File: config.mk
export PLATFORM = asap7
export DESIGN_NAME = axi4s_mux_arb
export DESIGN_NICKNAME = d
export VERILOG_FILES = /design/src/rtl/axi4s_mux_pkg.sv /design/src/rtl/axi4s_skid_buffer.sv /design/src/rtl/axi4s_mux_arb.sv
export SDC_FILE = /design/constraint.sdc
export NUM_CORES = 1
export LEC_CHECK = 0
export BUFFER_PORTS_ARGS = -buffer_cell BUFx3_ASAP7_75t_R
export CORE_UTILIZATION = 48
export CORNER = TC
export DETAILED_ROUTE_END_ITERATION = 6
export MAX_ROUTING_LAYER = M5
export PLACE_DENSITY = 0.78
export SLEW_MARGIN = 20
export SYNTH_ARGS = -nofsm -noshare
export SYNTH_HDL_FRONTEND = slang
export SYNTH_SLANG_ARGS = --single-unit
File: constraint.sdc
# times in ps, capacitances in fF
create_clock -name clk -period 255 [get_ports clk]
set_input_delay 25.5 -clock clk [delete_from_list [all_inputs] [get_ports clk]]
set_output_delay 25.5 -clock clk [all_outputs]
set_load 10 [all_outputs]
File: src/rtl/axi4s_mux_pkg.sv
// Shared types for the packet-aware AXI4-S N:1 multiplexer.
package axi4s_mux_pkg;

  typedef enum logic {
    ARB_RR_E    = 1'b0,
    ARB_FIXED_E = 1'b1
  } arb_mode_t;

  typedef enum logic {
    ARB_E    = 1'b0,
    LOCKED_E = 1'b1
  } mux_state_t;

endpackage

File: src/rtl/axi4s_skid_buffer.sv
// Two-entry AXI4-S skid buffer: entry 0 drives the output, entry 1 absorbs one overflow beat.
module axi4s_skid_buffer #(
  parameter int unsigned width_p = 8
) (
  input  logic               clk,
  input  logic               rst,
  input  logic               in_valid,
  output logic               in_ready,
  input  logic [width_p-1:0] in_data,
  output logic               out_valid,
  input  logic               out_ready,
  output logic [width_p-1:0] out_data
);

  logic               e0_valid_q, e0_valid_d, e1_valid_q, e1_valid_d, ready_q;
  logic [width_p-1:0] e0_data_q, e0_data_d, e1_data_q, e1_data_d;
  logic               push, pop;

  assign push = in_valid & ready_q;
  assign pop  = e0_valid_q & out_ready;

  always_comb begin
    e0_valid_d = e0_valid_q;
    e0_data_d  = e0_data_q;
    e1_valid_d = e1_valid_q;
    e1_data_d  = e1_data_q;
    if (pop) begin
      // Push cannot coincide with a full-buffer pop: ready_q is low whenever entry 1 is valid.
      if (e1_valid_q) begin
        e0_data_d  = e1_data_q;
        e1_valid_d = 1'b0;
      end else if (push) begin
        e0_data_d = in_data;
      end else begin
        e0_valid_d = 1'b0;
      end
    end else if (push) begin
      if (!e0_valid_q) begin
        e0_valid_d = 1'b1;
        e0_data_d  = in_data;
      end else begin
        e1_valid_d = 1'b1;
        e1_data_d  = in_data;
      end
    end
  end

  always_ff @(posedge clk) begin
    if (rst) begin
      e0_valid_q <= 1'b0;
      e1_valid_q <= 1'b0;
      e0_data_q  <= '0;
      e1_data_q  <= '0;
      ready_q    <= 1'b0;
    end else begin
      e0_valid_q <= e0_valid_d;
      e1_valid_q <= e1_valid_d;
      e0_data_q  <= e0_data_d;
      e1_data_q  <= e1_data_d;
      ready_q    <= !e1_valid_d;
    end
  end

  assign in_ready  = ready_q;
  assign out_valid = e0_valid_q;
  assign out_data  = e0_data_q;

endmodule

File: src/rtl/axi4s_mux_arb.sv
// Packet-locked N:1 AXI4-S mux with round-robin or fixed-priority arbitration and a
// registered skid-buffer output stage.
module axi4s_mux_arb
  import axi4s_mux_pkg::*;
#(
  parameter int unsigned nr_of_streams_p = 4,
  parameter int unsigned tdata_width_p   = 32,
  parameter int unsigned tid_bit_width_p = $clog2(nr_of_streams_p),
  parameter arb_mode_t   arb_mode_p      = ARB_RR_E
) (
  input  logic                                     clk,
  input  logic                                     rst,
  input  logic [nr_of_streams_p-1:0]               axi4s_i_tvalid,
  output logic [nr_of_streams_p-1:0]               axi4s_i_tready,
  input  logic [nr_of_streams_p-1:0]               axi4s_i_tlast,
  input  logic [nr_of_streams_p*tdata_width_p-1:0] axi4s_i_tdata,
  output logic                                     axi4s_o_tvalid,
  input  logic                                     axi4s_o_tready,
  output logic                                     axi4s_o_tlast,
  output logic [tid_bit_width_p-1:0]               axi4s_o_tid,
  output logic [tdata_width_p-1:0]                 axi4s_o_tdata,
  output logic                                     grant_locked,
  output logic [tid_bit_width_p-1:0]               grant_idx
);

  localparam int unsigned payload_width_lp = tdata_width_p + 1 + tid_bit_width_p;

  // RR searches upward from ptr with wrap; fixed mode always searches from index 0.
  function automatic logic [tid_bit_width_p-1:0] arb_pick(
    input logic [nr_of_streams_p-1:0] valid,
    input logic [tid_bit_width_p-1:0] ptr
  );
    logic        found;
    int unsigned idx;
    arb_pick = '0;
    found    = 1'b0;
    for (int unsigned i = 0; i < nr_of_streams_p; i++) begin
      idx = (arb_mode_p == ARB_RR_E) ? i + 32'(ptr) : i;
      if (idx >= nr_of_streams_p) idx = idx - nr_of_streams_p;
      if (!found && valid[idx]) begin
        found    = 1'b1;
        arb_pick = tid_bit_width_p'(idx);
      end
    end
  endfunction

  mux_state_t                   state_q;
  logic [tid_bit_width_p-1:0]   ptr_q, grant_idx_q;
  logic                         skid_in_valid, skid_in_ready, beat_fire;
  logic [tdata_width_p-1:0]     sel_tdata;
  logic [payload_width_lp-1:0]  skid_in_data, skid_out_data;

  assign sel_tdata     = axi4s_i_tdata[32'(grant_idx_q)*tdata_width_p +: tdata_width_p];
  assign skid_in_valid = (state_q == LOCKED_E) & axi4s_i_tvalid[grant_idx_q];
  assign skid_in_data  = {sel_tdata, axi4s_i_tlast[grant_idx_q], grant_idx_q};
  assign beat_fire     = skid_in_valid & skid_in_ready;

  // Ready depends only on registered state, never on tvalid or the output ready.
  always_comb begin
    axi4s_i_tready = '0;
    if (state_q == LOCKED_E) axi4s_i_tready[grant_idx_q] = skid_in_ready;
  end

  always_ff @(posedge clk) begin
    if (rst) begin
      state_q     <= ARB_E;
      ptr_q       <= '0;
      grant_idx_q <= '0;
    end else begin
      unique case (state_q)
        ARB_E: begin
          if (|axi4s_i_tvalid) begin
            grant_idx_q <= arb_pick(axi4s_i_tvalid, ptr_q);
            state_q     <= LOCKED_E;
          end
        end
        LOCKED_E: begin
          if (beat_fire && axi4s_i_tlast[grant_idx_q]) begin
            state_q <= ARB_E;
            if (arb_mode_p == ARB_RR_E) begin
              ptr_q <= (grant_idx_q == tid_bit_width_p'(nr_of_streams_p - 1)) ?
                       '0 : grant_idx_q + 1'b1;
            end
          end
        end
        default: state_q <= ARB_E;
      endcase
    end
  end

  axi4s_skid_buffer #(
    .width_p(payload_width_lp)
  ) u_skid (
    .clk      (clk),
    .rst      (rst),
    .in_valid (skid_in_valid),
    .in_ready (skid_in_ready),
    .in_data  (skid_in_data),
    .out_valid(axi4s_o_tvalid),
    .out_ready(axi4s_o_tready),
    .out_data (skid_out_data)
  );

  assign {axi4s_o_tdata, axi4s_o_tlast, axi4s_o_tid} = skid_out_data;
  assign grant_locked = (state_q == LOCKED_E);
  assign grant_idx    = grant_idx_q;

endmodule

==> results of run 1 <==
[repair_timing]
item                       4_1_cts  5_1_grt
hold buffers                     2        0
gates cloned                     3        1
setup buffers                    4        1
pin swaps                       10       19
resized for setup               27        6
setup endpoints to repair       75       79
hold endpoints to repair         2        0
[layer usage]
metal | vias up | wire length, um | part of all wire | global-route usage
M1 | 2647 | - | - | -
M2 | 3438 | 666 | 0.34 | 0.234
M3 | 449 | 972 | 0.50 | 0.237
M4 | 124 | 216 | 0.11 | 0.0322
M5 | 0 | 107 | 0.055 | 0.0405
M6 | 0 | 0 | 0 | -
M7 | - | 0 | 0 | -
[through the flow]
stage                     setup WS (ps)  hold WS (ps)  area [um^2]  instances
after CTS                         -17.0          2.53          101        932
final                             -18.9          6.46          101        934
after floorplan                   0.306          41.7         78.1        655
after global placement            -16.2          57.2         96.2        907
after detailed placement          -19.4          57.2         96.2        907
after global routing              -26.8          6.12          101        934
[area by class of cell]
cell class / count / area, um^2
inverters: 116 / 5.13
repair buffers: 231 / 22.5
multi-input cells: 401 / 45.5
fillers: 790 / 56.5
clock inverters: 2 / 0.146
well taps: 92 / 2.68
clock buffers: 14 / 2.32
flip-flops and latches: 78 / 22.8
[cells by family (layout without fill, tap and decap cells)]
| group | Yosys count | after routing |
|---|---|---|
| buffers and inverters | 177 | 363 |
| AND/OR/NAND/NOR | 197 | 198 |
| flip-flops | 78 | 78 |
| XOR/XNOR | 1 | 1 |
| AO/OA/AOI/OAI | 202 | 202 |
[where the power goes]
part	internal, uW	leakage, uW	switching [uW]
logic	182	0.0789	194
registers	384	0.0173	11.6
clock network	184	0.00341	132
total	751	0.0997	337
[placed cells by master, fill, tap and decap left out, types with 5 or more instances in the layout]
master,count
AOI211x1,64
OA211x2,106
BUFx12f,5
BUFx4,9
DFFHQNx1,77
INVx1,113
AND4x1,32
BUFx4f,6
OR2x2,38
AO21x1,19
NOR2x1,5
OR3x1,34
NAND2x1,70
BUFx6f,23
BUFx3,196
AND2x2,5
[registers in the layout, summed over array words and instances, names as in the netlist]
signal,flops
u_skid.e1_valid_q,1
ptr_q,2
u_skid.out_valid,1
u_skid.in_ready,1
u_skid.e1_data_q,35
u_skid.out_data,35
grant_locked,1
grant_idx,2
[worst max path at each step]
stage                             from                   to
after floorplan           grant_locked  u_skid.out_data[19]
after global placement    grant_idx[1]   u_skid.out_data[2]
after detailed placement  grant_idx[1]   u_skid.out_data[2]
after CTS                 grant_idx[1]  u_skid.out_data[30]
after global routing      grant_idx[1]  u_skid.out_data[13]
final                     grant_idx[1]  u_skid.e1_data_q[7]
[worst max-delay path, cell delays in order, from the launching register on]
cell      delay [ps]
DFFHQNx3          81
AND2x2            29
AO21x1            24
AO22x2            34
BUFx6f            26
OA211x2           44
AOI211x1          16
==> reports/metrics.cfg, run 1 <==
[clock_tree]
cts_max_level = 3
cts_root_buf = BUFx4
path_clk_slew_ps = 24
clockBufferDepth = 2
clock-sinks = 78
cts_made_buffers = 9
cts_tree = built
clock_latency_ps = 64

[pwr]
p_leak_uw = 0.0997
power_uw = 1090
irDropWorstVdd_uv = 3360
powerDensity_mw_per_mm2 = 10800

[timing]
post-route-min-period_ps = 274
tightest_slew_ps = 121
maxSlewViolCount = 0
period_share = 1.07
rsz0062_at_grt = true
finalSetupViolCount = 76
relSlewSlack = 0.622
max_freq_mhz = 3650
tns_ps = -1040
layout_setup_ws_ps = -18.9
fin_worst_skew_ps = 3.42
report.final.hold_viol_count = 0

[worst_setup_path]
start_kind = register
arrival_ps = 323
rrSetupSlack_ps = -19
r2r_cells = 6
end_kind = register
reg2reg_to = u_skid.e1_data_q[7]
r2r-start = grant_idx[1]
crit_fanout = 20
required_ps = 304
path_class = register to register

[floorplan]
row_count = 46
ios = 182
die_w_um = 14.7
initial_core_util = 0.494
die_h_um = 14.7
core_um2 = 158
fp.dieArea_um2 = 217

[yosys]
syn-cell-area_um2 = 77.8
synth_comb_area_leader = compound AO/OA/AOI/OAI gates
synth_top_area_share = 0.292
synth_cells = 655
synth_area_leader_cell = DFFHQNx1
synth_seq_cells = 78
syn-num-nets = 794
yosysMostFrequentCell = INVx1
synthAdderAreaFrac = 0
ys_types = 28
async_flop_share = 0
yosysSeqAreaShare = 0.292
avgSynthCellArea_um2 = 0.119
synthTopCellsByArea = DFFHQNx1 (29%), OA211x2 (16%), AOI211x1 (14%)
synthFlopType = DFFHQNx1
yosysWarnings = 1
synth-compound-area-share = 0.346
synth-xor-area-share = 0.00206
synth-simple-area-share = 0.230
ys_top_cells_by_count = INVx1 (113), OA211x2 (106), DFFHQNx1 (78)

[detailed_routing]
drc_errors = 0
first_pass_iters = 6
drtIter0Drc = 163
vias = 6658
vias_per_cell = 7.13
routedWlPerCell_um = 2.10
ant_nets = 0
routed_wirelength_um = 1960

[grt]
grt.total_usage = 0.146
grt.overflow.total = 0
grt_first_pass_wirelength_um = 3130
grt_start_max_net_pins = 31
grt_pass1_vias = 6658

[min_path]
min_from = rst
min_to = grant_locked
hold_class = primary input to register
hold_path_depth = 2

[place]
gp_congestion = 0.597
io_buffers = 181
dp_hpwl_um = 1460

[status]
outcome = finished, violations left
violations = negative setup slack

[job]
maxCapViolations = 0

[final_layout]
finalNetCount = 976
layout-drive-gt1-share = 0.489
area_growth_pct = 30.0
antenna_cells = 0
fin_util = 0.641

No activity file was read; power rests on OpenSTA's default activity.
==> run 2: changes to the inputs <==
Settings changed: CORE_UTILIZATION 48 to 54, PLACE_DENSITY 0.78 to 0.83, TNS_END_PERCENT set to 50.
Clock period 255 ps to 280 ps, I/O delays scaled along.
==> run 2 against run 1 <==
  * The flow still finishes with violations (negative setup slack)
  * Non-clock buffer count fell by 13
  * Clock-buffer cell count unchanged
  * Global-route usage grew 0.71 points
  * Critical endpoint is now u_skid.e1_data_q[8]
  * Wire length is 3.7% lower
  * Via count down 1.3%
  * Clock power decreased by 34%
  * First-iteration DRC count fell by 20%
==> reports/metrics.cfg, run 2 (synthesized netlist as in run 1, its figures left out) <==
[worst_setup_path]
path_class = register to register
end_kind = register
cp_slowest_stage_delay_ps = 88  ; +7 ps
rrSetupSlack_ps = -5  ; +14 ps
slowest_stage = DFFHQNx3
r2r_cells = 7  ; +1
cp_cell_sequence = AND2x4, AO21x1, AO22x2, BUFx6f, NAND2x2, BUFx12f, AOI211x1
start_kind = register
arrival_ps = 342  ; +19 ps
required_ps = 337  ; +33 ps
crit_fanout = 24  ; +20%

[final_layout]
final_cell_mix = BUFx3 (196), INVx1 (113), OA211x2 (106)
mostFrequentLayoutCell = BUFx3
area_growth_pct = 26.3
fillers = 725  ; -8.2%
antenna_cells = 0  ; unchanged
multiInputGateArea_um2 = 45.2  ; -0.70%
finalNetCount = 962  ; -1.4%
seq_area_um2 = 22.8  ; unchanged
layout-drive-gt1-share = 0.479  ; -0.00984
fin_util = 0.693  ; +0.0515

[job]
maxCapViolations = 0  ; unchanged

[detailed_routing]
vias_per_cell = 7.17  ; +0.60%
ant_nets = 0  ; unchanged
routedWlPerCell_um = 2.06  ; -1.8%
m3WireLength_um = 958  ; -1.4%
wl_m2_um = 628  ; -5.7%
top_layer = M5
m4_length_um = 198  ; -8.3%
first_pass_iters = 4  ; -2
routed_wirelength_um = 1890  ; -3.7%
drtIter0Drc = 131  ; -20%
drc_errors = 0  ; unchanged
vias = 6569  ; -1.3%

[timing]
post-route-min-period_ps = 285  ; +11.3 ps
period_share = 1.02  ; -0.0555
maxSlewViolCount = 0  ; unchanged
finalSetupViolCount = 16  ; -79%
relSlewSlack = 0.657  ; +0.0351
tightest_slew_ps = 110  ; -11.2 ps
report.final.hold_viol_count = 0  ; unchanged
rsz0062_at_grt = true
layout_setup_ws_ps = -5.22  ; +13.7 ps
max_freq_mhz = 3510  ; -4.0%
tns_ps = -42.7  ; +997 ps
fin_worst_skew_ps = 4.00  ; +0.582 ps

[grt]
grt_start_max_net_pins = 39  ; +26%
grt.total_usage = 0.153  ; +0.00712
grt.overflow.total = 0  ; unchanged
grt_pass1_vias = 6543  ; -1.7%
grt_first_pass_wirelength_um = 3010  ; -3.8%

[min_path]
hold_class = primary input to register
hold_path_depth = 3  ; +1

[clock_tree]
clock-sinks = 78  ; unchanged
path_clk_slew_ps = 24  ; about the same
cts_made_buffers = 9  ; unchanged
clock_latency_ps = 63  ; about the same
cts_root_buf = BUFx4
cts_max_level = 3  ; unchanged
clockBufferDepth = 2  ; unchanged
cts_tree = built

[floorplan]
die_w_um = 14.0  ; -4.9%
core_um2 = 142  ; -10%
fp.dieArea_um2 = 196  ; -9.6%
row_count = 44  ; -4.3%
ios = 182  ; unchanged
die_h_um = 14.0  ; -4.9%
initial_core_util = 0.549  ; +0.0551

[pwr]
p_leak_uw = 0.0942  ; -5.5%
power_uw = 906  ; -17%
irDropWorstVdd_uv = 3950  ; +18%
powerDensity_mw_per_mm2 = 9220  ; -14%

[place]
io_buffers = 181  ; unchanged
gp_congestion = 0.597  ; about the same
dp_slack_ps = 2.53  ; +21.9 ps
dp_hpwl_um = 1410  ; -3.3%

[status]
outcome = finished, violations left
violations = negative setup slack

## run 2: changes by cell type in the layout (fill, tap and decap cells not counted), moves of 2 or more
cell / previous run / this run
BUFx6f: 23 / 8
AND3x1: 4 / 6
AND3x4: 2 / 0
BUFx12f: 5 / 7
BUFx24: 2 / 0
## run 2: layer usage
metal  track usage  vias up
M2           0.248     3375
M1               -     2618
M3           0.247      466
M4          0.0350      110
M5          0.0407        0
M7               -        -
M6               -        0
## run 2: power breakdown
part	internal (uW)	switching, uW	leakage [uW]
registers	350	11.0	0.0173
logic	160	174	0.0749
clock network	98.4	112	0.00201
## run 2: cell type report
cell class	count	share of cell area
multi-input cells	400	0.460
flip-flops and latches	78	0.232
repair buffers	218	0.213
inverters	116	0.0521
well taps	88	0.0261
clock buffers	14	0.0157
clock inverters	2	0.00148
## run 2: metrics by stage
step	area (um^2)	hold WS [ps]	cells
floorplan	77.8	44.2	655
global placement	94.9	57.4	897
detailed placement	94.9	57.1	897
CTS	96.7	0.279	914
global route	98.2	1.23	916
finish	98.2	2.96	916
## run 2: worst paths after layout
path / startpoint / end
max: grant_idx[1] / u_skid.e1_data_q[8]
min: axi4s_o_tready / u_skid.out_valid
max reg2reg: grant_idx[1] / u_skid.e1_data_q[8]
min reg2reg: u_skid.out_data[16] / u_skid.out_data[16]
## run 2: timing repair
item	in CTS	in global routing
pin swaps	0	49
setup buffers	0	1
endpoints found under the setup margin	12	53
gates cloned	0	1
gates resized for setup	3	24
endpoints found under the hold margin	1	0
hold buffers	1	0
## run 2: worst max-delay path: cells and delay by family, from the launching register on
family | cells | cell delay [ps]
DFF | 1 | 88
and+or+nand+nor | 2 | 45
buffers and inverters | 2 | 49
AOI/OAI and AO/OA | 3 | 85
